--- config.mk ---
export PLATFORM = ihp-sg13g2
export DESIGN_NAME = lockstep_fault_monitor
export DESIGN_NICKNAME = d
export VERILOG_FILES = /design/src/rtl/lockstep_fault_monitor.sv
export SDC_FILE = /design/constraint.sdc
export NUM_CORES = 1
export LEC_CHECK = 0
export ABC_AREA = 1
export BUFFER_PORTS_ARGS = -buffer_cell sg13g2_buf_2
export CORE_AREA = 30 30 133 136
export CTS_CLUSTER_DIAMETER = 30
export DETAILED_ROUTE_END_ITERATION = 6
export DIE_AREA = 0 0 163 166
export PLACE_DENSITY = 0.8
export SKIP_CTS_REPAIR_TIMING = 1
export SYNTH_ARGS = -nofsm -noshare
export SYNTH_HDL_FRONTEND = slang
export SYNTH_SLANG_ARGS = --single-unit
--- constraint.sdc ---
create_clock -name wb_clk_i -period 1.6 [get_ports wb_clk_i]
set_input_delay 0.32 -clock wb_clk_i [delete_from_list [all_inputs] [get_ports wb_clk_i]]
set_output_delay 0.32 -clock wb_clk_i [all_outputs]
set_load 0.005 [all_outputs]
--- src/rtl/lockstep_fault_monitor.sv ---
// Lockstep checker for the dual-ALU pair. It registers the XOR syndrome of the two ALUs,
// debounces consecutive mismatches into a latched fault and pulses an interrupt on entry.
module lockstep_fault_monitor #(
  parameter int unsigned CONFIRM_N = 2,
  parameter int unsigned CNT_W     = 16
) (
  input  logic             wb_clk_i,
  input  logic             wb_rst_i,
  input  logic             sample_valid,
  input  logic [7:0]       alu_out1,
  input  logic [7:0]       alu_out2,
  input  logic             carry1,
  input  logic             carry2,
  input  logic [1:0]       alu_sel1,
  input  logic [1:0]       alu_sel2,
  input  logic             fault_clr,
  output logic             fault_o,
  output logic             suspect_o,
  output logic             irq_o,
  output logic [7:0]       syn_x,
  output logic             syn_y,
  output logic             syn_sel_err,
  output logic [CNT_W-1:0] sample_cnt,
  output logic [CNT_W-1:0] mismatch_cnt
);

  typedef enum logic [1:0] {
    ST_OK      = 2'd0,
    ST_SUSPECT = 2'd1,
    ST_FAULT   = 2'd2
  } state_t;

  localparam logic [3:0]       CONFIRM = 4'(CONFIRM_N);
  localparam logic [CNT_W-1:0] CNT_MAX = '1;
  localparam logic [CNT_W-1:0] CNT_ONE = CNT_W'(1);

  state_t     state;
  logic [3:0] consec;
  logic       v_q;
  logic [7:0] x_q;
  logic       y_q;
  logic       s_q;
  logic       mm_q;

  logic [7:0] x_d;
  logic       y_d;
  logic       s_d;

  assign x_d = alu_out1 ^ alu_out2;
  assign y_d = carry1 ^ carry2;
  assign s_d = (alu_sel1 != alu_sel2);

  assign fault_o   = (state == ST_FAULT);
  assign suspect_o = (state == ST_SUSPECT);

  always_ff @(posedge wb_clk_i) begin
    if (wb_rst_i) begin
      state        <= ST_OK;
      consec       <= 4'd0;
      v_q          <= 1'b0;
      x_q          <= 8'd0;
      y_q          <= 1'b0;
      s_q          <= 1'b0;
      mm_q         <= 1'b0;
      irq_o        <= 1'b0;
      syn_x        <= 8'd0;
      syn_y        <= 1'b0;
      syn_sel_err  <= 1'b0;
      sample_cnt   <= '0;
      mismatch_cnt <= '0;
    end else begin
      // Compare stage: mm_q is formed from the raw inputs so it lines up with v_q/x_q.
      v_q  <= sample_valid;
      x_q  <= x_d;
      y_q  <= y_d;
      s_q  <= s_d;
      mm_q <= sample_valid & ((|x_d) | y_d | s_d);

      if (v_q && (sample_cnt != CNT_MAX))
        sample_cnt <= sample_cnt + CNT_ONE;
      if (mm_q && (mismatch_cnt != CNT_MAX))
        mismatch_cnt <= mismatch_cnt + CNT_ONE;

      irq_o <= 1'b0;

      // Clear wins over any transition the stage-2 sample would cause; counters still count it.
      if (fault_clr) begin
        state       <= ST_OK;
        consec      <= 4'd0;
        syn_x       <= 8'd0;
        syn_y       <= 1'b0;
        syn_sel_err <= 1'b0;
      end else begin
        case (state)
          ST_OK: begin
            if (mm_q) begin
              syn_x       <= x_q;
              syn_y       <= y_q;
              syn_sel_err <= s_q;
              consec      <= 4'd1;
              if (CONFIRM == 4'd1) begin
                state <= ST_FAULT;
                irq_o <= 1'b1;
              end else begin
                state <= ST_SUSPECT;
              end
            end else if (v_q) begin
              consec <= 4'd0;
            end
          end
          ST_SUSPECT: begin
            if (mm_q) begin
              consec <= consec + 4'd1;
              if ((consec + 4'd1) == CONFIRM) begin
                state <= ST_FAULT;
                irq_o <= 1'b1;
              end
            end else if (v_q) begin
              state       <= ST_OK;
              consec      <= 4'd0;
              syn_x       <= 8'd0;
              syn_y       <= 1'b0;
              syn_sel_err <= 1'b0;
            end
          end
          ST_FAULT: begin
            state <= ST_FAULT;
          end
          default: begin
            state  <= ST_OK;
            consec <= 4'd0;
          end
        endcase
      end
    end
  end

endmodule

Word level (Yosys, flattened, before mapping)
Cells that the tools add are included.
{"block": "totals", "out_inout_bits": 45, "reg_bits": 61, "word_cells": 63, "input_bits": 26}
{"block": "op_classes", "reduce_logical": 9, "bitwise_logic": 7, "mux": 20, "add_sub_neg": 3, "eq_ne": 11}
{"operator": "16-bit by 1-bit adder with 16-bit output (second input constant)", "count": 2}
{"operator": "16-bit != test (second input constant)", "count": 2}
{"operator": "8-bit two-way mux", "count": 3}
{"operator": "8-bit one-hot mux with 2 select lines", "count": 1}
{"operator": "4-bit two-way mux", "count": 3}
{"operator": "4-bit one-hot mux with 3 select lines", "count": 1}
{"operator": "2-bit two-way mux", "count": 4}
{"operator": "8-bit OR reduction", "count": 1}
{"operator": "8-bit bitwise XOR", "count": 1}
{"operator": "2-bit one-hot mux with 3 select lines", "count": 1}
{"operator": "1-bit two-way mux", "count": 5}
{"operator": "4-bit by 1-bit adder with 4-bit output (second input constant)", "count": 1}
{"operator": "4-bit by 2-bit == test with 1-bit output (second input constant)", "count": 1}
{"operator": "2-bit != test (second input constant)", "count": 2}
{"operator": "1-bit one-hot mux with 2 select lines", "count": 2}
{"operator": "4-bit AND reduction", "count": 1}
{"operator": "4-bit OR reduction", "count": 1}
{"operator": "3-bit by 1-bit != test with 1-bit output (second input constant)", "count": 1}
{"operator": "3-bit by 2-bit != test with 1-bit output (second input constant)", "count": 1}
{"operator": "3-bit AND reduction", "count": 1}
{"operator": "2-bit by 1-bit == test with 1-bit output (second input constant)", "count": 1}
{"operator": "2-bit == test (second input constant)", "count": 1}
{"operator": "1-bit logical AND", "count": 2}
{"operator": "2-bit zero test", "count": 1}
{"operator": "8 further kinds", "count": 10}

Longest topological paths before layout
Gate-level depths: netlist (run 1).
{"block": "depth", "depth_word": 5, "depth_mapped": 12, "mapped_depth_nobuf": 11}

Worst setup path before layout (run 1)
No wires, ideal clock.
{"block": "synth_path", "path_type": "reg-to-reg", "startpoint": "register mismatch_cnt[0]", "endpoint": "register mismatch_cnt[8]", "path_slack_ps": 145, "required_ps": 1477, "t_arrival_ps": 1332, "setup_ps": 123, "stages_incl_launch_ff": 13, "path_buffers": 2, "period_less_slack_ps": 1455, "path_cell_list": "dfrbpq_1 -> nand2_2 -> nor3_2 -> nand4_1 -> nor3_2 -> nand3_1 -> nor3_2 -> nand3_1 -> buf_4 -> buf_8 -> nand2_1 -> nand2_1 -> a21oi_1"}
{"block": "synth_via", "elab_chain_len": 2, "word_cells_on_any_way": 3, "classes_between": "1 x add/sub; 1 x eq/ne; 1 x reduce/logical"}
{"item": "from (decl)", "line_no": "24", "source": "output logic [CNT_W-1:0] mismatch_cnt"}
{"item": "from (signal assigned)", "line_no": "82", "source": "mismatch_cnt <= mismatch_cnt + CNT_ONE;"}
{"item": "branches (longest 2 deep; another with 16-bit by 1-bit adder with 16-bit output)"}
Several ways; the timed one is not identified.
A chain may end at the register's enable or synchronous reset.

Final worst setup path (run 1)
{"block": "layout_path", "startpoint": "register mismatch_cnt[1]", "endpoint": "register mismatch_cnt[4]"}
Same word-level chain as after synthesis.

==> results of run 1 <==
[registers in the layout, indices dropped and copies added, names as in the netlist]
| name | cells |
|---|---|
| syn_x | 8 |
| consec | 4 |
| syn_y | 1 |
| y_q | 1 |
| x_q | 8 |
| sample_cnt | 16 |
| v_q | 1 |
| state | 2 |
| syn_sel_err | 1 |
| mm_q | 1 |
| mismatch_cnt | 16 |
| s_q | 1 |
| irq_o | 1 |
[critical path, stage by stage, from the launching register on]
cell,delay (ns)
sg13g2_dfrbpq_2,0.19
sg13g2_nand2_2,0.07
sg13g2_nor3_2,0.12
sg13g2_nand4_1,0.19
sg13g2_nor3_2,0.15
sg13g2_nand3_1,0.15
sg13g2_nor3_2,0.14
sg13g2_nand3_1,0.10
sg13g2_buf_4,0.11
sg13g2_buf_8,0.08
sg13g2_nand3_1,0.06
sg13g2_nand2_1,0.07
sg13g2_nor2_2,0.05
[cells in the mapped netlist]
cell,count,area share
sg13g2_nor3_1,10,0.016
sg13g2_dfrbpq_1,61,0.53
sg13g2_buf_1,8,0.010
sg13g2_buf_4,3,0.0077
sg13g2_tiehi,1,0.0013
sg13g2_a21oi_1,45,0.072
sg13g2_nand3_1,34,0.055
sg13g2_o21ai_1,7,0.011
sg13g2_nor2b_1,8,0.013
sg13g2_buf_8,3,0.013
sg13g2_buf_2,1,0.0016
sg13g2_nand4_1,4,0.0077
sg13g2_nand2_1,68,0.087
sg13g2_nor4_1,2,0.0039
sg13g2_xor2_1,5,0.013
sg13g2_inv_1,36,0.035
sg13g2_nand2b_1,1,0.0016
sg13g2_nor2_1,31,0.040
sg13g2_xnor2_1,17,0.044
sg13g2_nor3_2,6,0.017
sg13g2_nand2_2,4,0.0077
sg13g2_a22oi_1,1,0.0019
sg13g2_and2_1,7,0.011
sg13g2_inv_2,1,0.0013
[power groups by stage]
stage | Sequential (mW) | Combinational [mW] | Clock, mW
finish | 2.12 | 0.175 | 1.19
floorplan | 2.14 | 0.0980 | 0
detailed placement | 2.14 | 0.159 | 0
CTS | 2.12 | 0.160 | 1.21
global route | 2.12 | 0.197 | 1.28
global placement | 2.14 | 0.153 | 0
[logic make-up (layout without fill, tap and decap cells)]
kind of cell,count (synthesis),in the layout
xor+xnor,22,22
other cells,1,61
buf+inv,52,172
compound gates,53,53
flops,61,61
simple gates,175,175
[per-stage QoR]
step | setup WS [ns] | util | instances
detailed placement | 0.0354 | 0.647 | 509
global placement | 0.105 | 0.647 | 509
global route | -0.163 | 0.717 | 544
floorplan | 0.145 | - | 424
finish | -0.0248 | 0.717 | 544
CTS | 0.0152 | 0.686 | 529
[per-layer routing]
layer | up-vias | wire length [microns]
Metal1 | 1526 | -
Metal2 | 1237 | 6990
Metal3 | 62 | 4610
Metal4 | 0 | 336
Metal5 | - | 0
[worst max-delay path by stage]
stage                                       from                      endpoint  slack [ns]  cells past startpoint
floorplan           mismatch_cnt[0]$_SDFFE_PP0P_  mismatch_cnt[8]$_SDFFE_PP0P_        0.15                     12
global placement      sample_cnt[1]$_SDFFE_PP0P_    sample_cnt[7]$_SDFFE_PP0P_        0.11                     12
detailed placement    sample_cnt[1]$_SDFFE_PP0P_    sample_cnt[7]$_SDFFE_PP0P_        0.04                     12
CTS                   sample_cnt[1]$_SDFFE_PP0P_    sample_cnt[7]$_SDFFE_PP0P_        0.02                     12
global route          sample_cnt[0]$_SDFFE_PP0P_    sample_cnt[1]$_SDFFE_PP0P_       -0.16                     12
finish              mismatch_cnt[1]$_SDFFE_PP0P_  mismatch_cnt[4]$_SDFFE_PP0P_       -0.02                     12
[area by class of cell]
class | instances | area [sq um]
inverters | 37 | 205
clock buffers | 17 | 392
fillers | 510 | 2970
multi-input cells | 250 | 2420
tie cells | 61 | 443
flip-flops and latches | 61 | 3000
repair buffers | 115 | 1040
clock inverters | 3 | 16.3
==> impl_summary.log, run 1 <==
INFO  metric result_of_the_run = finished with violations
INFO  metric failing_checks = fanout limit, setup timing
INFO  metric pin_count = 71
INFO  metric dominant_combinational_cell_family_by_area_after_synthesis = simple AND/OR/NAND/NOR gates
INFO  metric most_frequent_cells_in_the_layout = sg13g2_buf_2 (70), sg13g2_tiehi (61), sg13g2_dfrbpq_1 (57)
INFO  metric firstDrtPassIters = 4
INFO  metric hold_path_class = primary input to flip-flop
INFO  metric floorplan.initialDensity = 0.539
INFO  metric route.detailed.wl_per_inst = 21.9 microns
INFO  metric synth.area.mux_share = 0
INFO  metric drive_above_1_share = 0.265
INFO  metric yosys.area_share.simple = 0.260
INFO  metric root_cell_of_the_clock_tree = sg13g2_buf_4
INFO  metric numPortBuffers = 70
INFO  metric slew_violations = 0
INFO  metric layout-area-overhead-vs-synth = 32.9%
INFO  metric placement.cell_area = 0.00678 sq mm
INFO  metric number_of_antenna_violations_at_the_first_check_in_global_routing = 0
INFO  metric detail_route.drc_violations = 0
INFO  metric worst_hold_startpoint = sample_valid
INFO  metric max_cap_viol_count = 0
INFO  metric grt_pass1_wl = 17.4 mm
INFO  metric via_per_inst = 5.19
INFO  metric timing_worst_setup_path_type = flip-flop to flip-flop
INFO  metric path_clk_slew = 0.03 ns
INFO  metric ys_types = 24
INFO  metric grt_use_total = 0.0579
INFO  metric cts-htree-levels = 4
INFO  metric yosys.area_share.xor_xnor = 0.0565
INFO  metric net_total_in_the_final_layout = 569
INFO  metric layout_setup_ws = -0.0248 ns
INFO  metric worst_r2r_startpoint = mismatch_cnt[1]$_SDFFE_PP0P_
INFO  metric route.vias.total = 2825
INFO  metric clock_path_buffers = 2
INFO  metric cts_buffers = 17
INFO  metric grt.overflow.total = 0
INFO  metric p_comb_frac = 0.050
INFO  metric fp.coreArea = 0.0105 sq mm
INFO  metric syn_area = 0.00565 sq mm
INFO  metric rr_worst_depth = 12
INFO  metric worstSkewPairLatency = 0.34 ns
INFO  metric static-leakage-power = 227 nW
INFO  metric achievable_freq = 0.615 GHz
INFO  metric regToRegSetupSlack = -0.02 ns
INFO  metric grt_max_degree = 17
INFO  metric fin_area = 0.00751 sq mm
INFO  metric worstSetupStartpointType = flip-flop
INFO  metric post-route-min-period = 1.62 ns
INFO  metric floorplan.tapcells = 0
INFO  metric ant_nets = 0
INFO  metric critical_path_arrival = 1.83 ns
INFO  metric first_global_vias = 2740
INFO  metric timing.setup.tns = -0.0817 ns
INFO  metric hold-path-endpoint = v_q$_SDFF_PP0_
INFO  metric peak_supply_drop = 5.13 mV
INFO  metric placementRows = 27
INFO  metric rsz0062_at_grt = true
INFO  metric synth_cells = 364
INFO  metric timing.slew.headroom = 0.892
INFO  metric n_antenna_cell = 0
INFO  metric die-area = 0.0271 sq mm
INFO  metric worst_r2r_endpoint = mismatch_cnt[4]$_SDFFE_PP0P_
INFO  metric global_route.usage.metal3 = 0.0826
INFO  metric total_power = 3.48 mW
INFO  metric finalSetupViolCount = 7
INFO  metric complex_gate_fraction_of_the_synthesized_area = 0.0854
INFO  metric pwr_density_cell = 464 mW/mm^2
INFO  metric finalHoldWorstSlack = 0.167 ns
INFO  metric dp_hpwl = 9.11 mm
INFO  metric yosys_warnings = 1
INFO  metric p_clk_frac = 0.341
INFO  metric drt-initial-drc-count = 204
INFO  metric hold_depth = 2
INFO  metric setup.worst_path.end_class = flip-flop
INFO  metric grt.busiest_layer = Metal2
INFO  metric cp_data_required_time = 1.81 ns
INFO  metric synthesis.area_per_instance = 15.5 sq um
INFO  metric p_int = 2.93 mW
INFO  metric grtUsagemetal2 = 0.156
INFO  metric p_seq_frac = 0.608
INFO  metric hold_viol = 0
INFO  metric share_of_the_clock_period_used_by_the_worst_path = 1.02
INFO  metric tritoncts_clock_tree = done
INFO  metric tritoncts_num_sinks = 61
INFO  metric mostFrequentLayoutCell = sg13g2_buf_2
INFO  metric yosysSeqAreaShare = 0.529
INFO  metric critical_path_peak_fanout = 6
INFO  metric fanout_violations = 1
INFO  metric max_slew.worst_pin.slew = 0.270 ns
INFO  metric switching_share = 0.158
INFO  metric die_height = 166 microns
INFO  metric grt_use_metal4 = 0
INFO  metric clock_skew = 0.0104 ns
INFO  metric gp_congestion = 0.533
INFO  metric die_width = 163 microns
INFO  metric synth-seq-cells = 61
INFO  metric totalWireLength = 11.9 mm
INFO  metric power.switching = 0.552 mW
Note: power is estimated with default switching activity, not from simulation.
==> run 2: changes to the inputs <==
==> constraint.sdc (replaced) <==
create_clock -name wb_clk_i -period 1.6 [get_ports wb_clk_i]
set_input_delay 0.32 -clock wb_clk_i [delete_from_list [all_inputs] [get_ports wb_clk_i]]
set_output_delay 0.32 -clock wb_clk_i [all_outputs]
set_load 0.1 [all_outputs]
==> run 2 against run 1 <==
Effect of this change:
- the flow still finishes with violations (fanout limit, setup timing)
- sequential power hardly changed
- register-to-register slack hardly changed
- critical path depth stayed put
- setup slack worse by 0.014 ns
- largest cell class unchanged
- routed wire length is 0.99% lower
- first-iteration DRC count is 16% higher
- clock power is 8% higher
- hold slack worse by 0.0085 ns
==> impl_summary.log, run 2 (synthesis results as in run 1) <==
INFO  metric cp_data_required_time = 1.81 ns
INFO  metric max_slew.worst_pin.slew = 0.226 ns
INFO  metric wirelength_metal2 = 7.03 mm
INFO  metric most_frequent_cells_in_the_layout = sg13g2_buf_2 (74), sg13g2_tiehi (61), sg13g2_nand2_1 (60)
INFO  metric achievable_freq = 0.610 GHz
INFO  metric number_of_antenna_violations_at_the_first_check_in_global_routing = 0
INFO  metric layout-area-overhead-vs-synth = 32.8%
INFO  metric grt_max_degree = 17
INFO  metric route.detailed.wl_per_inst = 21.4 microns
INFO  metric tritoncts_clock_tree = done
INFO  metric grt_pass1_wl = 17.9 mm
INFO  metric fanout_violations = 1
INFO  metric dp_hpwl = 9.24 mm
INFO  metric critical_path_peak_fanout = 7
INFO  metric placementRows = 27
INFO  metric cts-htree-levels = 4
INFO  metric hold_viol = 0
INFO  metric finalSetupViolCount = 11
INFO  metric timing.slew.headroom = 0.910
INFO  metric slew_violations = 0
INFO  metric grt.overflow.total = 0
INFO  metric placement.cell_area = 0.00680 sq mm
INFO  metric fin_area = 0.00750 sq mm
INFO  metric first_global_vias = 2720
INFO  metric hold-path-endpoint = v_q$_SDFF_PP0_
INFO  metric floorplan.tapcells = 0
INFO  metric wl_metal3 = 4.29 mm
INFO  metric hold_depth = 2
INFO  metric pwr_density_cell = 484 mW/mm^2
INFO  metric path_clk_slew = 0.03 ns
INFO  metric via_per_inst = 5.16
INFO  metric worstSetupStartpointType = flip-flop
INFO  metric tritoncts_num_sinks = 61
INFO  metric drive_above_1_share = 0.256
INFO  metric fp.coreArea = 0.0105 sq mm
INFO  metric worst_hold_startpoint = sample_valid
INFO  metric final_util = 0.716
INFO  metric pin_count = 71
INFO  metric hold_path_class = primary input to flip-flop
INFO  metric die_height = 166 microns
INFO  metric result_of_the_run = finished with violations
INFO  metric ant_nets = 0
INFO  metric cts_buffers = 17
INFO  metric net_total_in_the_final_layout = 565
INFO  metric static-leakage-power = 227 nW
INFO  metric numPortBuffers = 70
INFO  metric totalWireLength = 11.8 mm
INFO  metric clock_skew = 0.00312 ns
INFO  metric regToRegSetupSlack = -0.04 ns
INFO  metric critical_path_arrival = 1.85 ns
INFO  metric clock_path_buffers = 2
INFO  metric top_regs = mismatch_cnt: 16 flops, sample_cnt: 16 flops
INFO  metric failing_checks = fanout limit, setup timing
INFO  metric worst_r2r_startpoint = sample_cnt[0]$_SDFFE_PP0P_
INFO  metric drt-initial-drc-count = 237
INFO  metric gp_congestion = 0.499
INFO  metric share_of_the_clock_period_used_by_the_worst_path = 1.02
INFO  metric rsz0062_at_grt = true
INFO  metric firstDrtPassIters = 4
INFO  metric post-route-min-period = 1.64 ns
INFO  metric worstSkewPairLatency = 0.33 ns
INFO  metric metal4RoutedLength = 493 microns
INFO  metric total_power = 3.63 mW
INFO  metric n_antenna_cell = 0
INFO  metric detail_route.drc_violations = 0
INFO  metric rr_worst_depth = 12
INFO  metric max_cap_viol_count = 0
INFO  metric timing_worst_setup_path_type = flip-flop to flip-flop
INFO  metric layout_setup_ws = -0.0388 ns
INFO  metric root_cell_of_the_clock_tree = sg13g2_buf_4
INFO  metric setup.worst_path.end_class = flip-flop
INFO  metric grt_use_total = 0.0596
INFO  metric die-area = 0.0271 sq mm
INFO  metric floorplan.initialDensity = 0.539
INFO  metric route.vias.total = 2843
INFO  metric worst_r2r_endpoint = sample_cnt[7]$_SDFFE_PP0P_
INFO  metric die_width = 163 microns
INFO  metric peak_supply_drop = 4.91 mV
INFO  metric mostFrequentLayoutCell = sg13g2_buf_2
INFO  metric finalHoldWorstSlack = 0.158 ns
[run 2: cell count changes in the layout (fill, tap and decap cells not counted), sizes merged]
cell  previous run  this run
buf            132       139
[run 2: per-layer routing]
metal   vias up  share of wire  track usage
Metal2     1235           0.60        0.169
Metal1     1526              -            -
Metal5        -              0            0
Metal4        0          0.042     0.000647
Metal3       82           0.36       0.0782
[run 2: worst max path at each step]
stage                                       from                            to  slack (ns)  cells after the start
floorplan           mismatch_cnt[1]$_SDFFE_PP0P_  mismatch_cnt[9]$_SDFFE_PP0P_       -0.06                     12
detailed placement    sample_cnt[0]$_SDFFE_PP0P_    sample_cnt[8]$_SDFFE_PP0P_     -0.0006                     11
global placement      sample_cnt[0]$_SDFFE_PP0P_    sample_cnt[8]$_SDFFE_PP0P_         0.1                     11
finish                sample_cnt[0]$_SDFFE_PP0P_    sample_cnt[7]$_SDFFE_PP0P_       -0.04                     12
global route          sample_cnt[0]$_SDFFE_PP0P_    sample_cnt[7]$_SDFFE_PP0P_       -0.14                     12
CTS                   sample_cnt[0]$_SDFFE_PP0P_    sample_cnt[8]$_SDFFE_PP0P_       -0.01                     11
[run 2: critical path, cell delays in order (launching register included)]
cell,delay [ns]
sg13g2_dfrbpq_2,0.20
sg13g2_nand2_2,0.08
sg13g2_nor3_2,0.12
sg13g2_nand4_1,0.17
sg13g2_nor3_2,0.15
sg13g2_nand3_1,0.14
sg13g2_nor3_2,0.15
sg13g2_nand3_1,0.14
sg13g2_buf_2,0.12
sg13g2_buf_8,0.08
sg13g2_nand3_1,0.06
sg13g2_nand2_1,0.06
sg13g2_nor2b_1,0.05
[run 2: final cells by class]
| cell class | instances | area (sq um) |
|---|---|---|
| Sequential cell | 61 | 3010 |
| Fill cell | 502 | 2980 |
| Multi-Input combinational cell | 250 | 2370 |
| Timing Repair Buffer | 111 | 987 |
| Clock buffer | 28 | 472 |
| Tie cell | 61 | 443 |
| Inverter | 37 | 205 |
| Clock inverter | 3 | 16.3 |
[run 2: power by group]
group,total [mW],internal (mW),switching (mW)
clock network,1.29,0.835,0.459
logic,0.216,0.0656,0.151
registers,2.12,2.11,0.0143
total,3.63,3.01,0.623
[run 2: metrics by stage]
stage / setup slack [ns] / setup TNS, ns / std cells
global placement: 0.0988 / 0 / 505
detailed placement: -0.000636 / -0.000636 / 505
global route: -0.135 / -2.52 / 551
floorplan: -0.0638 / -0.623 / 424
finish: -0.0388 / -0.166 / 551
CTS: -0.0125 / -0.0125 / 536
==> run 3: changes to the inputs <==
- CORE_AREA: 30 30 133 136 -> 30 30 153 119
- DIE_AREA: 0 0 163 166 -> 0 0 183 149
==> run 3 against run 2 <==
Effect of this change:
- the flow still finishes with violations (fanout limit, setup timing)
- sequential cell count unchanged
- critical path depth decreased by 1
- final area increased by 1.8%
- fmax decreased by 4.0%
- global-route usage decreased by 0.38 points
- combinational power increased by 4%
- via count increased by 1.1%
- core utilization increased by 0.23 points
- clock skew increased by 0.00074 ns
==> impl_summary.log, run 3 (synthesis results as in run 1) <==
INFO  metric route.vias.total = 2875
INFO  metric ant_nets = 0
INFO  metric finalHoldWorstSlack = 0.162 ns
INFO  metric numPortBuffers = 70
INFO  metric critical_path_arrival = 1.91 ns
INFO  metric worst_hold_startpoint = sample_valid
INFO  metric post-route-min-period = 1.71 ns
INFO  metric finish.cell_count_without_fillers = 555
INFO  metric worstSetupStartpointType = flip-flop
INFO  metric achievable_freq = 0.586 GHz
INFO  metric critical_path_peak_fanout = 7
INFO  metric clock_skew = 0.00386 ns
INFO  metric die-area = 0.0273 sq mm
INFO  metric route.detailed.wl_per_inst = 22.1 microns
INFO  metric root_cell_of_the_clock_tree = sg13g2_buf_4
INFO  metric drive_above_1_share = 0.301
INFO  metric pwr_density_cell = 476 mW/mm^2
INFO  metric result_of_the_run = finished with violations
INFO  metric grt_use_total = 0.0558
INFO  metric worstSkewPairLatency = 0.33 ns
INFO  metric layout_setup_ws = -0.108 ns
INFO  metric dp_hpwl = 9.05 mm
INFO  metric hold_viol = 0
INFO  metric floorplan.initialDensity = 0.531
INFO  metric share_of_the_clock_period_used_by_the_worst_path = 1.07
INFO  metric max_slew.worst_pin.slew = 0.257 ns
INFO  metric die_height = 149 microns
INFO  metric failing_checks = fanout limit, setup timing
INFO  metric first_global_vias = 2675
INFO  metric grt_pass1_wl = 17.1 mm
INFO  metric placementRows = 23
INFO  metric tritoncts_clock_tree = done
INFO  metric tritoncts_num_sinks = 61
INFO  metric firstDrtPassIters = 5
INFO  metric finalSetupViolCount = 14
INFO  metric timing_worst_setup_path_type = flip-flop to flip-flop
INFO  metric drt-initial-drc-count = 133
INFO  metric n_antenna_cell = 0
INFO  metric fanout_violations = 1
INFO  metric static-leakage-power = 226 nW
INFO  metric cts-htree-levels = 4
INFO  metric hold_path_class = primary input to flip-flop
INFO  metric net_total_in_the_final_layout = 568
INFO  metric pin_count = 71
INFO  metric number_of_antenna_violations_at_the_first_check_in_global_routing = 0
INFO  metric mostFrequentLayoutCell = sg13g2_buf_2
INFO  metric most_frequent_cells_in_the_layout = sg13g2_buf_2 (73), sg13g2_tiehi (61), sg13g2_dfrbpq_1 (50)
INFO  metric layout-area-overhead-vs-synth = 35.2%
INFO  metric timing.setup.tns = -0.811 ns
INFO  metric grt_max_degree = 17
INFO  metric detail_route.drc_violations = 0
INFO  metric via_per_inst = 5.18
INFO  metric numPlacedInstances = 503
INFO  metric setup.worst_path.end_class = flip-flop
INFO  metric totalWireLength = 12.2 mm
INFO  metric peak_supply_drop = 5.81 mV
INFO  metric top_regs = mismatch_cnt: 16 flops, sample_cnt: 16 flops
INFO  metric slew_violations = 0
INFO  metric cp_data_required_time = 1.80 ns
INFO  metric die_width = 183 microns
INFO  metric timing.slew.headroom = 0.897
INFO  metric path_clk_slew = 0.03 ns
INFO  metric crit_path_start = mismatch_cnt[0]$_SDFFE_PP0P_
INFO  metric cts_buffers = 17
INFO  metric rsz0062_at_grt = true
INFO  metric worst_r2r_startpoint = mismatch_cnt[0]$_SDFFE_PP0P_
INFO  metric fp.coreArea = 0.0106 sq mm
INFO  metric max_cap_viol_count = 0
INFO  metric floorplan.tapcells = 0
INFO  metric clock_path_buffers = 2
INFO  metric gp_congestion = 0.557
INFO  metric grt.overflow.total = 0
-- run 3: worst paths after layout --
| check | end | slack [ns] | cells after the start |
|---|---|---|---|
| worst max-delay path | mismatch_cnt[2]$_SDFFE_PP0P_ | -0.11 | 11 |
| worst min-delay path | v_q$_SDFF_PP0_ | 0.16 | 2 |
| worst max register to register | mismatch_cnt[2]$_SDFFE_PP0P_ | -0.11 | 11 |
| worst min register to register | consec[3]$_SDFFE_PP0N_ | 0.29 | 1 |
-- run 3: worst max-delay path, stage by stage (launching register included) --
cell	delay (ns)
sg13g2_dfrbpq_2	0.20
sg13g2_nand2_2	0.07
sg13g2_nor3_2	0.13
sg13g2_nand4_1	0.20
sg13g2_nor3_2	0.15
sg13g2_nand3_1	0.15
sg13g2_nor3_2	0.13
sg13g2_nand3_1	0.17
sg13g2_buf_2	0.13
sg13g2_nand2_2	0.10
sg13g2_nand2_2	0.08
sg13g2_a21oi_2	0.07
-- run 3: layout make-up --
type	count	area, sq um
timing repair buffer	114	1010
fill	524	3000
clock inverter	3	16.3
clock buffer	29	479
tie	61	443
inverter	37	209
sequential	61	3010
multi-input combinational	250	2480
-- run 3: through the flow --
stage	instance area [sq um]	setup WS [ns]	power (mW)	util
global route	7640	-0.257	3.75	0.718
global placement	6790	0.0702	2.34	0.638
detailed placement	6790	-0.0310	2.35	0.638
finish	7640	-0.108	3.64	0.718
CTS	7280	-0.0470	3.65	0.684
floorplan	6140	-0.0638	2.29	-
-- run 3: where the power goes --
group / internal [mW] / total [mW] / switching, mW
clock network: 0.841 / 1.29 / 0.451
logic: 0.0667 / 0.224 / 0.157
registers: 2.11 / 2.12 / 0.0131
total: 3.02 / 3.64 / 0.621
-- run 3: layer usage --
metal,wire length (microns),share of wire,GRT usage
Metal4,333,0.027,0
Metal2,6630,0.54,0.139
Metal5,18,0.0015,0
Metal3,5260,0.43,0.0899
